## src/rtl/adder_pkg.sv

```systemverilog
// Shared geometry defaults, add/sub mode encoding and the signed-overflow rule for the pipelined adder.
package adder_pkg;

  localparam int DEFAULT_WIDTH = 16;
  localparam int DEFAULT_CHUNK = 4;

  typedef enum logic {
    MODE_ADD = 1'b0,
    MODE_SUB = 1'b1
  } mode_e;

  // Overflow only when both addends share a sign and the result sign differs from it.
  function automatic logic signed_ovf(input logic a_msb, input logic b_msb, input logic s_msb);
    return (a_msb == b_msb) && (s_msb != a_msb);
  endfunction

endpackage

```

## src/rtl/adder_stage.sv

```systemverilog
// CHUNK-bit ripple-carry slice; purely combinational (zero latency).
// Holds no state, so backpressure is handled entirely by the enclosing pipeline registers.
module adder_stage #(
  parameter int CHUNK = 4
) (
  input  logic [CHUNK-1:0] a,
  input  logic [CHUNK-1:0] b,
  input  logic             c_in,
  output logic [CHUNK-1:0] sum,
  output logic             c_out
);

  logic [CHUNK:0] carry;

  always_comb begin
    carry    = '0;
    sum      = '0;
    carry[0] = c_in;
    for (int i = 0; i < CHUNK; i++) begin
      sum[i]     = a[i] ^ b[i] ^ carry[i];
      carry[i+1] = (a[i] & b[i]) | (carry[i] & (a[i] ^ b[i]));
    end
  end

  assign c_out = carry[CHUNK];

endmodule

```

## src/rtl/pipelined_adder.sv

```systemverilog
// Add/subtract pipelined CHUNK bits per stage; latency WIDTH/CHUNK cycles, one op per cycle.
// A held result (out_valid && !out_ready) freezes every stage and drops in_ready; flush empties the pipe.
module pipelined_adder
  import adder_pkg::*;
#(
  parameter int WIDTH = DEFAULT_WIDTH,
  parameter int CHUNK = DEFAULT_CHUNK
) (
  input  logic             clk,
  input  logic             reset,
  input  logic             in_valid,
  output logic             in_ready,
  input  logic [WIDTH-1:0] a,
  input  logic [WIDTH-1:0] b,
  input  logic             c_in,
  input  logic             sub,
  input  logic             flush,
  output logic             out_valid,
  input  logic             out_ready,
  output logic [WIDTH-1:0] sum,
  output logic             c_out,
  output logic             overflow
);

  localparam int STAGES = (CHUNK < 1) ? 1 : WIDTH / CHUNK;

  if (CHUNK < 1) begin : g_bad_chunk
    $error("pipelined_adder: CHUNK must be at least 1");
  end else if ((WIDTH % CHUNK) != 0) begin : g_bad_width
    $error("pipelined_adder: WIDTH must be a multiple of CHUNK");
  end

  mode_e            mode;
  logic [WIDTH-1:0] b_eff;
  logic             c_first;
  logic             stall;
  logic             shift;
  logic             accept;

  // Subtraction is a + ~b + 1; a borrow-in cancels that +1, hence c_in ^ sub.
  assign mode    = mode_e'(sub);
  assign b_eff   = (mode == MODE_SUB) ? ~b : b;
  assign c_first = c_in ^ (mode == MODE_SUB);

  assign stall    = out_valid && !out_ready;
  assign shift    = !stall && !flush;
  assign in_ready = shift;
  assign accept   = in_valid && in_ready;

  // Stage k adds chunk k; the operand bits not yet consumed travel alongside in
  // shrinking skew registers, and finished sum chunks accumulate in growing ones.
  for (genvar k = 0; k < STAGES; k++) begin : g_stage
    localparam int SRC_W  = WIDTH - k * CHUNK;
    localparam int DONE_W = (k + 1) * CHUNK;

    logic              vld_src;
    logic              cry_src;
    logic [SRC_W-1:0]  a_src;
    logic [SRC_W-1:0]  b_src;
    logic [DONE_W-1:0] s_nxt;
    logic [CHUNK-1:0]  chunk_sum;
    logic              chunk_cout;
    logic              vld_q;
    logic              cry_q;
    logic [DONE_W-1:0] s_q;

    if (k == 0) begin : g_head
      assign vld_src = accept;
      assign cry_src = c_first;
      assign a_src   = a;
      assign b_src   = b_eff;
      assign s_nxt   = chunk_sum;
    end else begin : g_body
      assign vld_src = g_stage[k-1].vld_q;
      assign cry_src = g_stage[k-1].cry_q;
      assign a_src   = g_stage[k-1].g_skew.a_rem_q;
      assign b_src   = g_stage[k-1].g_skew.b_rem_q;
      assign s_nxt   = {chunk_sum, g_stage[k-1].s_q};
    end

    adder_stage #(
      .CHUNK(CHUNK)
    ) u_add (
      .a    (a_src[CHUNK-1:0]),
      .b    (b_src[CHUNK-1:0]),
      .c_in (cry_src),
      .sum  (chunk_sum),
      .c_out(chunk_cout)
    );

    always_ff @(posedge clk or negedge reset) begin
      if (!reset) begin
        vld_q <= 1'b0;
        cry_q <= 1'b0;
        s_q   <= '0;
      end else if (flush) begin
        vld_q <= 1'b0;
      end else if (shift) begin
        vld_q <= vld_src;
        cry_q <= chunk_cout;
        s_q   <= s_nxt;
      end
    end

    if (k < STAGES - 1) begin : g_skew
      logic [SRC_W-CHUNK-1:0] a_rem_q;
      logic [SRC_W-CHUNK-1:0] b_rem_q;

      always_ff @(posedge clk or negedge reset) begin
        if (!reset) begin
          a_rem_q <= '0;
          b_rem_q <= '0;
        end else if (shift) begin
          a_rem_q <= a_src[SRC_W-1:CHUNK];
          b_rem_q <= b_src[SRC_W-1:CHUNK];
        end
      end
    end else begin : g_last
      // The top chunk still carries the operand sign bits, so overflow is resolved here.
      logic ovf_q;

      always_ff @(posedge clk or negedge reset) begin
        if (!reset) begin
          ovf_q <= 1'b0;
        end else if (shift) begin
          ovf_q <= signed_ovf(a_src[CHUNK-1], b_src[CHUNK-1], chunk_sum[CHUNK-1]);
        end
      end
    end
  end

  assign out_valid = g_stage[STAGES-1].vld_q;
  assign sum       = g_stage[STAGES-1].s_q;
  assign c_out     = g_stage[STAGES-1].cry_q;
  assign overflow  = g_stage[STAGES-1].g_last.ovf_q;

endmodule

```

## config.mk

```make
export PLATFORM = asap7
export DESIGN_NAME = pipelined_adder
export DESIGN_NICKNAME = d
export VERILOG_FILES = /design/src/rtl/adder_pkg.sv /design/src/rtl/adder_stage.sv /design/src/rtl/pipelined_adder.sv
export SDC_FILE = /design/constraint.sdc
export NUM_CORES = 1
export LEC_CHECK = 0
export BUFFER_PORTS_ARGS = -buffer_cell BUFx2_ASAP7_75t_R
export CORE_ASPECT_RATIO = 0.8
export CORE_MARGIN = 1
export CORE_UTILIZATION = 64
export CORNER = WC
export CTS_CLUSTER_DIAMETER = 15
export CTS_CLUSTER_SIZE = 10
export DETAILED_ROUTE_END_ITERATION = 8
export MAX_ROUTING_LAYER = M5
export PLACE_DENSITY = 0.84
export SLEW_MARGIN = 25
export SYNTH_ARGS = -nofsm -noshare
export SYNTH_HDL_FRONTEND = slang
export SYNTH_SLANG_ARGS = --single-unit
export TNS_END_PERCENT = 1
```

## constraint.sdc

```tcl
# times in ps, capacitances in fF
create_clock -name clk -period 921 [get_ports clk]
set_clock_uncertainty 20 [all_clocks]
set_input_delay 92.1 -clock clk [delete_from_list [all_inputs] [get_ports clk]]
set_output_delay 92.1 -clock clk [all_outputs]
set_load 2 [all_outputs]
```

==> results of run 1 <==
## stage by stage
step / instance area (sq um) / power, uW / util [%]
2_1_floorplan: 75.2 / 194 / -
3_3_place_gp: 77.8 / 207 / 72.4
3_5_place_dp: 79.0 / 209 / 73.5
4_1_cts: 80.8 / 264 / 75.1
5_1_grt: 81.0 / 272 / 75.3
6_report: 81.0 / 263 / 75.3
## synth_stat cells (2+ instances only)
cell and n:
FAx1_ASAP7_75t_R 16, XOR2x2_ASAP7_75t_R 16, AOI211x1_ASAP7_75t_R 2, OAI21x1_ASAP7_75t_R 15, AOI21x1_ASAP7_75t_R 62, DFFASRHQNx1_ASAP7_75t_R 97
OA21x2_ASAP7_75t_R 93, BUFx2_ASAP7_75t_R 10, BUFx3_ASAP7_75t_R 6, BUFx12f_ASAP7_75t_R 3, OR3x1_ASAP7_75t_R 18, AND3x1_ASAP7_75t_R 2
INVx1_ASAP7_75t_R 63, AND2x2_ASAP7_75t_R 2, BUFx6f_ASAP7_75t_R 11, BUFx4f_ASAP7_75t_R 2
## placed cells by master, fill, tap and decap left out, types with 2 or more instances in the layout
cell,n
BUFx4_ASAP7_75t_R,11
BUFx6f_ASAP7_75t_R,4
AOI21x1_ASAP7_75t_R,62
XOR2x2_ASAP7_75t_R,16
AND3x1_ASAP7_75t_R,2
FAx1_ASAP7_75t_R,16
AND2x2_ASAP7_75t_R,2
AOI211x1_ASAP7_75t_R,2
BUFx2_ASAP7_75t_R,63
INVx1_ASAP7_75t_R,63
TIEHIx1_ASAP7_75t_R,97
OR3x1_ASAP7_75t_R,18
OAI21x1_ASAP7_75t_R,15
BUFx10_ASAP7_75t_R,5
DFFASRHQNx1_ASAP7_75t_R,97
OA21x2_ASAP7_75t_R,93
## layout make-up
class	instances	area, sq um	share of cell area, %
multi-input combinational	232	27.5	33.9
tap	68	1.98	2.45
clock buffer	15	1.72	2.12
sequential	97	36.8	45.4
tie	97	4.24	5.24
timing repair buffer	70	5.86	7.24
clock inverter	1	0.0729	0.0900
inverter	64	2.87	3.55
## worst paths after layout
path	endpoint	slack [ps]	depth (start not counted)
hold reg to reg	g_stage[2].s_q[7]	56	1
hold / removal	g_stage[0].g_skew.a_rem_q[10]	8	2
setup / recovery	in_ready	262	4
setup reg to reg	g_stage[2].s_q[0]	365	7
min in group asynchronous	out_valid	12	1
max in group asynchronous	sum[3]	623	4
## cells by family after synthesis
| logic type | after synthesis |
|---|---|
| buf+inv | 96 |
| other cells | 1 |
| flops | 97 |
| xor+xnor | 17 |
| compound gates | 173 |
| simple gates | 26 |
| fa+ha+maj | 16 |
## report_power, final
group / internal, uW / leakage [uW] / switching [uW] / total, uW
combinational: 36.7 / 0.422 / 38.4 / 75.5
clock: 26.5 / 0.0305 / 29.9 / 56.5
sequential: 117 / 0.260 / 13.7 / 131
## routing by layer
layer	vias up	GRT usage [%]
M1	1541	-
M2	2368	21.5
M3	241	18.8
M4	38	2.99
M5	0	2.74
M6	0	-
M7	-	-
## state kept, by name, indices dropped and copies added, names as in the netlist
register	flops
sum	16
g_stage.g_skew.a_rem_q	24
overflow	1
c_out	1
g_stage.g_skew.b_rem_q	24
g_stage.cry_q	3
out_valid	1
g_stage.s_q	24
g_stage.vld_q	3
==> run summary, run 1 <==
For the total of warnings raised by yosys, the log shows 1. The floorplan die area came out at 157 sq um. The synthesized flop and latch total was 97. The clock passes through at most 2 buffers. The minimum period implied by the final worst setup slack works out to 659 ps. The worst hold path begins at a[14]. The pin count of the biggest net entering global routing is 81, and the final worst-path cycle share is 71.6%. The gate count after technology mapping is 426, and the standard cell core area is 108 sq um.

The highest metal layer carrying signal wires in the routed design is M5. The kind of cell adding the most delay to the critical path is simple AND/OR/NAND/NOR gates. The signal on the critical path passes through NOR2x2 > OR2x6 > INVx6 > BUFx2. After detailed routing, the number of vias per cell comes to 6.50.

The critical-path cell with the highest stage delay was DFFASRHQNx1_ASAP7_75t_R. Category of the most critical setup path: reg2out. The total wire length was 1130 um; the layout cell share with drive strength beyond 1 was 35.2%. Summing the sequential cell areas from Yosys gives 51.8% of the chip area. TritonCTS built the clock tree. From synthesis to final layout, the design area changed by 14.0%.

The first detailed-routing pass ran for 3 iterations. The largest single stage delay on the critical path is 126 ps. Horizontal die dimension: 13.8 um.

The tree is rooted in a BUFx4_ASAP7_75t_R. The number of global-route vias before repair was 4160. After clock tree synthesis, the setup repair step added 0 buffers.

The mapped netlist covers 71.0 sq um. Type of the most critical hold path: in2reg. The most critical setup path has its startpoint at out_valid. The number of buffers and inverters on the critical path is 2. The average wire per cell in the routed design works out to 1.75 um.

In this run the worst path has a maximum fanout of 80. The worst register-to-register path begins at out_valid. Summed over all failing endpoints, the final setup total negative slack is 0 ps. The synthesized-area fraction occupied by adder cells is 4.60%, and the initial core utilization is 66.0%. The TritonCTS buffer count is 9. Final standard cell count with taps included and fillers excluded: 644.

The count of buffers added on input and output ports is 58. The number of distinct library cells after synthesis is 24. The maximum operating frequency was 1.52 GHz. STA puts the critical path data arrival time at 547 ps. The setup violation total in the final timing report was 0. For the total of max-cap violations, the log shows 0. Prevailing post-synth register cell: DFFASRHQNx1_ASAP7_75t_R. The run gives 812 um as the half-perimeter wire length after detailed placement.

The congestion estimate from routability-driven global placement came to 0.566. DFFASRHQNx1_ASAP7_75t_R takes more of the synthesized area than any other cell. For this design the ratio of total power to cell area is 3240 nW/um^2. In this run the vertical extent of the chip is 11.4 um. The tools report the clock insertion delay at the later pin of the skew report as 95 ps. Setup repair after global routing left no endpoint under its margin. The dominant combinational cell family by area after synthesis is compound AO/OA/AOI/OAI gates. The fraction of the mapped netlist area in compound gates is 26.8%, and the DRC marker count from the first detailed-route iteration is 124. Clock tree synthesis found a total of 97 sinks. After Yosys synthesis, XOR and XNOR cells account for 3.84% of the synthesized area. For the antenna diode instance count, the log shows 0. STA classifies the critical path endpoint as a primary output. The total global routing track utilization is 12.2%, and the I/O pin total is 59.

The run gives 626 as the net total in the final layout. STA classifies the critical path startpoint as a flip-flop. Sorting the synthesized cells by area gives the leading types as DFFASRHQNx1_ASAP7_75t_R (52%), OA21x2_ASAP7_75t_R (13%), AOI21x1_ASAP7_75t_R (10%). The tools report the routed length on M4 as 99 um.

The clock-pin slew on the worst setup and hold paths was 40 ps; the post-cts sizing count was 0. The placed cell count is 626, and the routed wire length on M3 is 587 um. Timing analysis after detailed placement gives a worst setup slack of 342 ps. The post-route M2 wirelength is 407 um, and the area fraction in and, or, nand and nor cells after synthesis is 3.41%. For this design, the CTS-stage hold fixing added 0 buffers. The run finished with clean final reports.

The H-tree generated during clock tree synthesis spans 3 levels. The worst-case IR drop observed on VDD is 0.970 mV. For this run, asynchronously set or reset flops after synthesis account for 100%. The remaining max-slew budget at the tightest pin is 17.3%, and the hold slack is 7.97 ps. A synthesized cell averages 0.167 sq um. The final-report max-slew violation count is 0, and the post-detailed-route DRC marker count is 0. Post-route worst setup slack: 262 ps. For the pin with the worst max-slew slack, the measured transition is 265 ps. The post-route antenna net violation count was 0; the via count was 4188. Global routing finished with a remaining overflow of 0. The critical path required time came out at 809 ps. The tools report the count of fill cells added during filler insertion as 529. The total count of hold-check failures in the final report was 0; the area fraction of the dominant cell type after synthesis was 51.8%. The run gives 0.713 uW as the total leakage power.

The tools report the number of core rows as 34. The first global-routing pass estimated 1960 um of wire.
(Power assumes the default switching activity.)
==> run 2: changes to the inputs <==
- ABC_AREA: unset -> 1
- CORE_UTILIZATION: 64 -> 59
- PLACE_DENSITY: 0.84 -> 0.79
- clock period: 921 -> 630 ps (I/O delays scaled with it)
==> run summary, run 2 <==
Leaving out fill and tap cells, the most frequent cell in the layout is INVx1_ASAP7_75t_R. For the total leakage power, the log shows 0.679 uW (was 0.713 uW). The antenna diode instance count was 0 (unchanged); the first-pass detailed-route iteration total was 4 (was 3). TritonCTS built the clock tree.

The run gives 59 (unchanged) as the I/O pin total. The maximum operating frequency was 1.89 GHz; the area fraction of the dominant cell type after synthesis was 51.5% (was 51.8%). Highest-count cells in the layout ignoring fill and taps: INVx1_ASAP7_75t_R (127), OAI21x1_ASAP7_75t_R (111), BUFx2_ASAP7_75t_R (104), DFFASRHQNx1_ASAP7_75t_R (97), TIEHIx1_ASAP7_75t_R (97) (was DFFASRHQNx1_ASAP7_75t_R (97), TIEHIx1_ASAP7_75t_R (97), OA21x2_ASAP7_75t_R (93), INVx1_ASAP7_75t_R (63), BUFx2_ASAP7_75t_R (63)).

The delay of the slowest cell on the worst path is 109 ps (was 126 ps), and the portion of the post-synthesis area used by sequential elements is 51.5% (was 51.8%). The area growth from synthesis to final layout came out at 19.0% (was 14.0%). Power density over the cells: 4280 nW/um^2 (was 3240 nW/um^2). The number of buffer cells added on primary ports was 58 (unchanged); the die extent in y was 11.8 um (was 11.4 um). The average cell area after synthesis was 0.148 sq um (was 0.167 sq um); the mapped cell area was 71.4 sq um (was 71.0 sq um). The number of global-route vias before repair was 4007 (was 4160); the TritonCTS buffer count was 9 (unchanged).

Synthesized-area fraction occupied by adder cells: 4.58% (was 4.60%). The share of synthesized flip-flops with an asynchronous set or reset is 100% (unchanged), and the wire length of the first global-routing pass is 1770 um (was 1960 um). The standard cell core area came out at 119 sq um (was 108 sq um). The most common cell in the netlist is INVx1_ASAP7_75t_R (was DFFASRHQNx1_ASAP7_75t_R). Fraction of the mapped netlist area in compound gates: 18.4% (was 26.8%). The run finished with clean final reports. The via count was 4100 (was 4188); the total of max-cap violations was 0 (unchanged). Share of the core filled with cells: 71.3% (was 75.3%). The net total in the final layout was 727 (was 626); the area fraction in and, or, nand and nor cells after synthesis was 10.5% (was 3.41%).

The mean number of vias per cell is 5.47 (was 6.50). The peak supply drop is 1.58 mV (was 0.970 mV). The horizontal die dimension came out at 14.3 um (was 13.8 um). For the final-layout setup total negative slack, the log shows 0 ps (unchanged). Category of the worst setup path launch point: a flip-flop (unchanged). The half-perimeter wire length after detailed placement is 730 um (was 812 um), and the pin count of the biggest net entering global routing is 61 (was 81).

The xor/xnor share of the synthesized area was 3.82% (was 3.84%). The tools report the start point of the critical path as out_valid (unchanged). The initial core utilization was 59.9% (was 66.0%); the final worst-path cycle share was 84.1%.

The type of the most critical hold path was in2reg (unchanged). The run gives 962 um (was 1130 um) as the total wire length. The logs give 97 (unchanged) for the number of sinks handled by clock tree synthesis and 0 (unchanged) for the final-report max-slew violation count. Clock insertion delay at the later pin of the skew report: 95 ps (about the same).

The run gives 169 sq um (was 157 sq um) as the floorplan die area. The remaining max-slew budget at the tightest pin is 30.9% (was 17.3%), and the layout cell share with drive strength beyond 1 is 21.0% (was 35.2%). The minimum period implied by the final worst setup slack works out to 530 ps.

The arrival time of the worst setup path is 447 ps (was 547 ps). The element type at the critical path end was a primary output (unchanged). For the number of core rows, the log shows 36 (was 34).

Worst flop-to-flop path endpoint: sum[15] (was g_stage[2].s_q[0]). The synthesized flop and latch total was 97 (unchanged). The critical path required time came out at 547 ps (was 809 ps). For the post-cts sizing count, the log shows 0 (unchanged).

The dominant combinational cell family by area after synthesis is compound AO/OA/AOI/OAI gates (unchanged). The clock tree root driver cell was BUFx4_ASAP7_75t_R (unchanged). The number of H-tree levels is 3 (unchanged). The worst-margin pin slew is 221 ps (was 265 ps).

The final weighted congestion in routability-driven placement came out at 0.582 (was 0.566). Post-synth top cells: INVx1_ASAP7_75t_R (127), OAI21x1_ASAP7_75t_R (111), DFFASRHQNx1_ASAP7_75t_R (97), NAND2x1_ASAP7_75t_R (84), FAx1_ASAP7_75t_R (16) (was DFFASRHQNx1_ASAP7_75t_R (97), OA21x2_ASAP7_75t_R (93), INVx1_ASAP7_75t_R (63), AOI21x1_ASAP7_75t_R (62), OR3x1_ASAP7_75t_R (18)). The category of the most critical setup path was reg2out (unchanged).

Setup repair after global routing left no endpoint under its margin. Top Registers: g_stage.g_skew.a_rem_q x24, g_stage.g_skew.b_rem_q x24, g_stage.s_q x24 (unchanged). The clock-pin slew on the worst setup and hold paths is 40 ps (about the same). The post-detailed-route DRC marker count is 0 (unchanged), and the buffer depth of the longest clock path is 2 (unchanged). Dominant cells by area after synthesis: DFFASRHQNx1_ASAP7_75t_R (52%), OAI21x1_ASAP7_75t_R (18%), NAND2x1_ASAP7_75t_R (10%) (was DFFASRHQNx1_ASAP7_75t_R (52%), OA21x2_ASAP7_75t_R (13%), AOI21x1_ASAP7_75t_R (10%)). The reg-to-reg startpoint is g_stage[2].g_skew.a_rem_q[0] (was out_valid).

Origin of the worst min-delay path: a[13] (was a[14]). The highest fanout seen on the critical path is 12 (was 80). The leading area contributor after synthesis was DFFASRHQNx1_ASAP7_75t_R (unchanged). Path depth of the worst reg2reg path: 11 (was 7). The gate count after technology mapping was 482 (was 426); the reg-to-reg setup timing slack was 112 ps (was 365 ps). List of cells traversed by the critical path: INVx2 > AOI21x1 > BUFx2 > BUFx2 (was NOR2x2 > OR2x6 > INVx6 > BUFx2). Most prevalent standard cell on the critical path: BUFx2_ASAP7_75t_R. For the global-route congestion overflow total, the log shows 0 (unchanged).

The DRC marker count from the first detailed-route iteration was 130 (was 124); the post-route antenna net violation count was 0 (unchanged). The total count of hold-check failures in the final report is 0 (unchanged), and the average wire per cell in the routed design is 1.28 um (was 1.75 um). Setup violation total in the final timing report: 0 (unchanged). Number of distinct library cells after synthesis: 17 (was 24).

The capturing instance or port of the critical path is in_ready (unchanged). The total of warnings raised by yosys came out at 1 (unchanged). The prevailing post-synth register cell was DFFASRHQNx1_ASAP7_75t_R (unchanged). The total global routing track utilization was 10.3% (was 12.2%). Critical-path cell with the highest stage delay: DFFASRHQNx1_ASAP7_75t_R (unchanged).
==> run 2: cell families (layout without fill, tap and decap cells) <==
family          count (synthesis)  after routing
flops                          97             97
other cells                     1             97
fa+ha+maj                      16             16
compound gates                113            113
buf+inv                       152            251
xor+xnor                       17             17
simple gates                   86             86
==> run 2: per-stage QoR <==
step	worst slack [ps]	cells	total power, uW	hold WS [ps]	cell area [sq um]
4_1_cts	91.4	746	366	0.0569	84.7
6_report	100	749	364	3.50	84.9
5_1_grt	74.9	749	379	0.931	84.9
3_5_place_dp	109	693	294	62.2	80.5
2_1_floorplan	55.5	578	270	14.8	75.6
3_3_place_gp	127	693	291	61.5	80.5
==> run 2: per-layer routing <==
| layer | share of wire (%) | GRT usage [%] | wire length (um) |
|---|---|---|---|
| M4 | 7.6 | 2.84 | 73 |
| M7 | 0 | - | 0 |
| M6 | 0 | - | 0 |
| M2 | 40 | 18.3 | 380 |
| M3 | 49 | 15.3 | 471 |
| M5 | 3.8 | 2.57 | 37 |
==> run 2: critical path: cells and delay by family (launching register included) <==
family | cells | cell delay, ps
compound gates | 1 | 73
buf+inv | 3 | 168
flops | 1 | 109
==> run 2: what timing repair did <==
item / CTS / global route
endpoints found under the hold margin: 84 / 4
hold buffers: 37 / 3
setup buffers: 0 / 0
==> run 2: power breakdown <==
group	internal, uW	leakage, uW	switching (uW)	total, uW
combinational	48.5	0.435	67.0	116
clock	26.4	0.0233	45.6	72.0
sequential	155	0.221	20.9	176
==> run 2: area by class of cell <==
| class | instances | area (sq um) |
|---|---|---|
| Tap cell | 72 | 2.10 |
| Fill cell | 614 | 34.2 |
| Sequential cell | 97 | 36.8 |
| Clock inverter | 4 | 0.350 |
| Multi-Input combinational cell | 232 | 26.7 |
| Inverter | 128 | 5.61 |
| Tie cell | 97 | 4.24 |
| Clock buffer | 12 | 1.14 |
| Timing Repair Buffer | 107 | 8.02 |
==> run 2: worst min-delay path by stage <==
stage | to | cells after the start
after floorplan | c_out | 0
after global placement | g_stage[2].g_skew.a_rem_q[0] | 1
after detailed placement | g_stage[0].g_skew.a_rem_q[10] | 1
after CTS | g_stage[0].g_skew.a_rem_q[3] | 4
after global routing | g_stage[0].g_skew.b_rem_q[1] | 4
final | g_stage[0].g_skew.a_rem_q[9] | 4
==> run 3: changes to the inputs <==
- ABC_AREA: 1 -> 0
- clock period: 630 -> 500 ps (I/O delays scaled with it)
==> run summary, run 3 (synthesized netlist as in run 1, its figures left out) <==
Net total in the final layout: 658 (was 727). The tools report the I/O pin total as 59 (unchanged). The tools report the worst flop-to-flop path endpoint as sum[15] (unchanged).

The tools report the antenna diode instance count as 0 (unchanged). The mean number of vias per cell was 6.46 (was 5.47). TritonCTS built the clock tree. The number of buffers and inverters on the critical path is 2 (was 3). The minimum period implied by the final worst setup slack was 487 ps; the horizontal die dimension was 14.3 um (about the same). Setup repair after global routing could not meet its margin everywhere.

Half-perimeter wire length after detailed placement: 761 um (was 730 um). The reported net switching power was 159 uW (was 133 uW); the layout cell share with drive strength beyond 1 was 38.7% (was 21.0%). The share of power burned in the clock network is 21.1% (was 19.8%), and the post-detailed-route DRC marker count is 0 (unchanged). Depth of the critical timing path with buffers and inverters included: 4 (unchanged). The tools report the final-report max-slew violation count as 0 (unchanged). The run gives 0.575 (was 0.582) as the final weighted congestion in routability-driven placement.

The number of sinks handled by clock tree synthesis is 97 (unchanged), and the highest fanout seen on the critical path is 62 (was 12). The total count of hold-check failures in the final report was 0 (unchanged). Reg-to-reg setup timing slack: 24 ps (was 112 ps).

Element type at the critical path end: a primary output (unchanged). The type of the most critical hold path was in2reg (unchanged). For the pin count of the biggest net entering global routing, the log shows 98 (was 61).

The buffer depth of the longest clock path came out at 2 (unchanged). The reg-to-reg startpoint was g_stage[2].g_skew.a_rem_q[0] (unchanged). The worst path uses 97.4% of the clock period. The category of the most critical setup path is reg2out (unchanged). The average wire per cell in the routed design was 1.73 um (was 1.28 um); the floorplan die area was 169 sq um (about the same).

The tools report the setup violation total in the final timing report as 0 (unchanged). The total of max-cap violations is 0 (unchanged). The TritonCTS buffer count came out at 9 (unchanged). Timing would allow up to 2.05 GHz.

The wire length of the first global-routing pass is 2000 um (was 1770 um). Path depth of the worst reg2reg path: 9 (was 11). Remaining max-slew budget at the tightest pin: 52.7% (was 30.9%).

The tools report the origin of the worst min-delay path as a[1] (was a[13]). The tools report the total leakage power as 0.767 uW (was 0.679 uW). The global-route congestion overflow total was 0 (unchanged). The total global routing track utilization is 11.8% (was 10.3%). The DRC marker count from the first detailed-route iteration was 120 (was 130); the die extent in y was 11.8 um (about the same). The endpoint of the worst hold path was g_stage[0].s_q[1] (was g_stage[0].g_skew.a_rem_q[9]). The run gives 29.4% (was 31.9%) as the combinational share of power. The run finished with clean final reports. The category of the worst setup path launch point is a flip-flop (unchanged).

Count of fill cells added during filler insertion: 569 (was 614). The worst-margin pin slew works out to 151 ps (was 221 ps). The run gives 0 (unchanged) as the post-route antenna net violation count. The count of cells along the worst hold path was 4 (unchanged); the sequential cell fraction of total power was 49.5% (was 48.4%).

The critical-path cell with the highest stage delay is DFFASRHQNx1_ASAP7_75t_R (unchanged). The peak supply drop came out at 1.95 mV (was 1.58 mV). The first-pass detailed-route iteration total is 3 (was 4), and the number of buffer cells added on primary ports is 58 (unchanged). The delay of the slowest cell on the worst path is 108 ps (was 109 ps). The number of global-route vias before repair was 4269 (was 4007).

The kind of cell adding the most delay to the critical path was flip-flops (was buffers and inverters). Fraction of power spent switching nets: 32.6% (was 36.7%). The run gives 36 (unchanged) as the number of core rows.

The power density over the cells came out at 5790 nW/um^2 (was 4280 nW/um^2). The area growth from synthesis to final layout works out to 18.4% (was 19.0%). The logs give 3 (unchanged) for the number of H-tree levels and 6.68 ps (was 3.50 ps) for the hold slack. The standard cell core area came out at 119 sq um (about the same). List of cells traversed by the critical path: NOR2x2 > OR2x6 > INVx11 > BUFx2 (was INVx2 > AOI21x1 > BUFx2 > BUFx2). The clock-pin slew on the worst setup and hold paths was 43 ps (was 40 ps); the clock insertion delay at the later pin of the skew report was 97 ps (was 95 ps). The critical path required time was 430 ps (was 547 ps). The cell internal power dissipation was 328 uW (was 230 uW); the arrival time of the worst setup path was 417 ps (was 447 ps). The via count was 4393 (was 4100). The tools report the total wire length as 1170 um (was 962 um).

Highest-count cells in the layout ignoring fill and taps: DFFASRHQNx1_ASAP7_75t_R (97), TIEHIx1_ASAP7_75t_R (97), OA21x2_ASAP7_75t_R (93), BUFx2_ASAP7_75t_R (90), INVx1_ASAP7_75t_R (63) (was INVx1_ASAP7_75t_R (127), OAI21x1_ASAP7_75t_R (111), BUFx2_ASAP7_75t_R (104), DFFASRHQNx1_ASAP7_75t_R (97), TIEHIx1_ASAP7_75t_R (97)). The initial core utilization is 59.9% (about the same). The run gives 0 ps (unchanged) as the final-layout setup total negative slack. Top Registers: g_stage.g_skew.a_rem_q x24, g_stage.g_skew.b_rem_q x24, g_stage.s_q x24 (unchanged). Clock tree root driver cell: BUFx4_ASAP7_75t_R (unchanged).
run 3: changes by cell type in the layout (fill, tap and decap cells not counted), moves of 3 or more:
cell | previous run | this run
NAND2x1_ASAP7_75t_R | 84 | 0
AOI21x1_ASAP7_75t_R | 1 | 62
INVx1_ASAP7_75t_R | 127 | 63
XOR2x2_ASAP7_75t_R | 4 | 16
OA21x2_ASAP7_75t_R | 1 | 93
BUFx5_ASAP7_75t_R | 0 | 3
BUFx2_ASAP7_75t_R | 104 | 90
BUFx16f_ASAP7_75t_R | 0 | 4
OR3x1_ASAP7_75t_R | 1 | 18
XNOR2x2_ASAP7_75t_R | 13 | 1
OAI21x1_ASAP7_75t_R | 111 | 15
BUFx3_ASAP7_75t_R | 3 | 0
run 3: power by group through the flow:
stage	combinational [uW]	clock [uW]	sequential, uW
6_report	143	103	241
5_1_grt	152	109	243
4_1_cts	142	104	241
3_5_place_dp	138	0	246
3_3_place_gp	136	0	245
2_1_floorplan	114	0	241
run 3: layout make-up:
class	count	area (sq um)	area share (%)
multi-input cells	232	27.5	32.6
repair buffers	102	8.84	10.5
inverters	64	2.95	3.50
tie cells	97	4.24	5.05
flip-flops and latches	97	36.8	43.7
clock buffers	11	1.30	1.54
clock inverters	5	0.452	0.537
well taps	72	2.10	2.50
run 3: per-stage QoR:
stage / setup WS (ps) / power (uW) / instances / area, sq um / util, %
2_1_floorplan: 0.748 / 356 / 522 / 75.2 / -
3_3_place_gp: 31.3 / 381 / 625 / 78.4 / 66.1
3_5_place_dp: 20.3 / 384 / 625 / 78.4 / 66.1
4_1_cts: 18.2 / 487 / 675 / 82.9 / 69.9
5_1_grt: -3.68 / 504 / 680 / 84.1 / 70.9
6_report: 13.0 / 487 / 680 / 84.1 / 70.9
run 3: repair_timing:
action / 4_1_cts / 5_1_grt
setup buffers: 1 / 0
endpoints found under the hold margin: 67 / 1
endpoints found under the setup margin: 1 / 2
hold buffers: 33 / 1
run 3: worst min-delay path, stage by stage:
cell	delay [ps]
BUFx2_ASAP7_75t_R	23
BUFx2_ASAP7_75t_R	30
FAx1_ASAP7_75t_R	31
AOI21x1_ASAP7_75t_R	18
run 3: worst max-delay path by stage:
stage                                       startpoint           endpoint  slack [ps]
after global routing      g_stage[2].g_skew.a_rem_q[0]            sum[15]          -4
after detailed placement  g_stage[2].g_skew.a_rem_q[0]            sum[15]          20
after global placement                             sub  g_stage[0].s_q[3]          31
final                                        out_valid           in_ready          13
after floorplan                                    sub  g_stage[0].s_q[3]         0.7
after CTS                 g_stage[2].g_skew.a_rem_q[0]            sum[15]          18
run 3: layer usage:
layer  wire length [um]  track usage [%]  up-vias
M7                    0                -        -
M6                    0                -        0
M5                   33             2.64        0
M4                  108             2.56       34
M3                  584             18.0      261
M2                  447             21.3     2492
M1                    -                -     1606
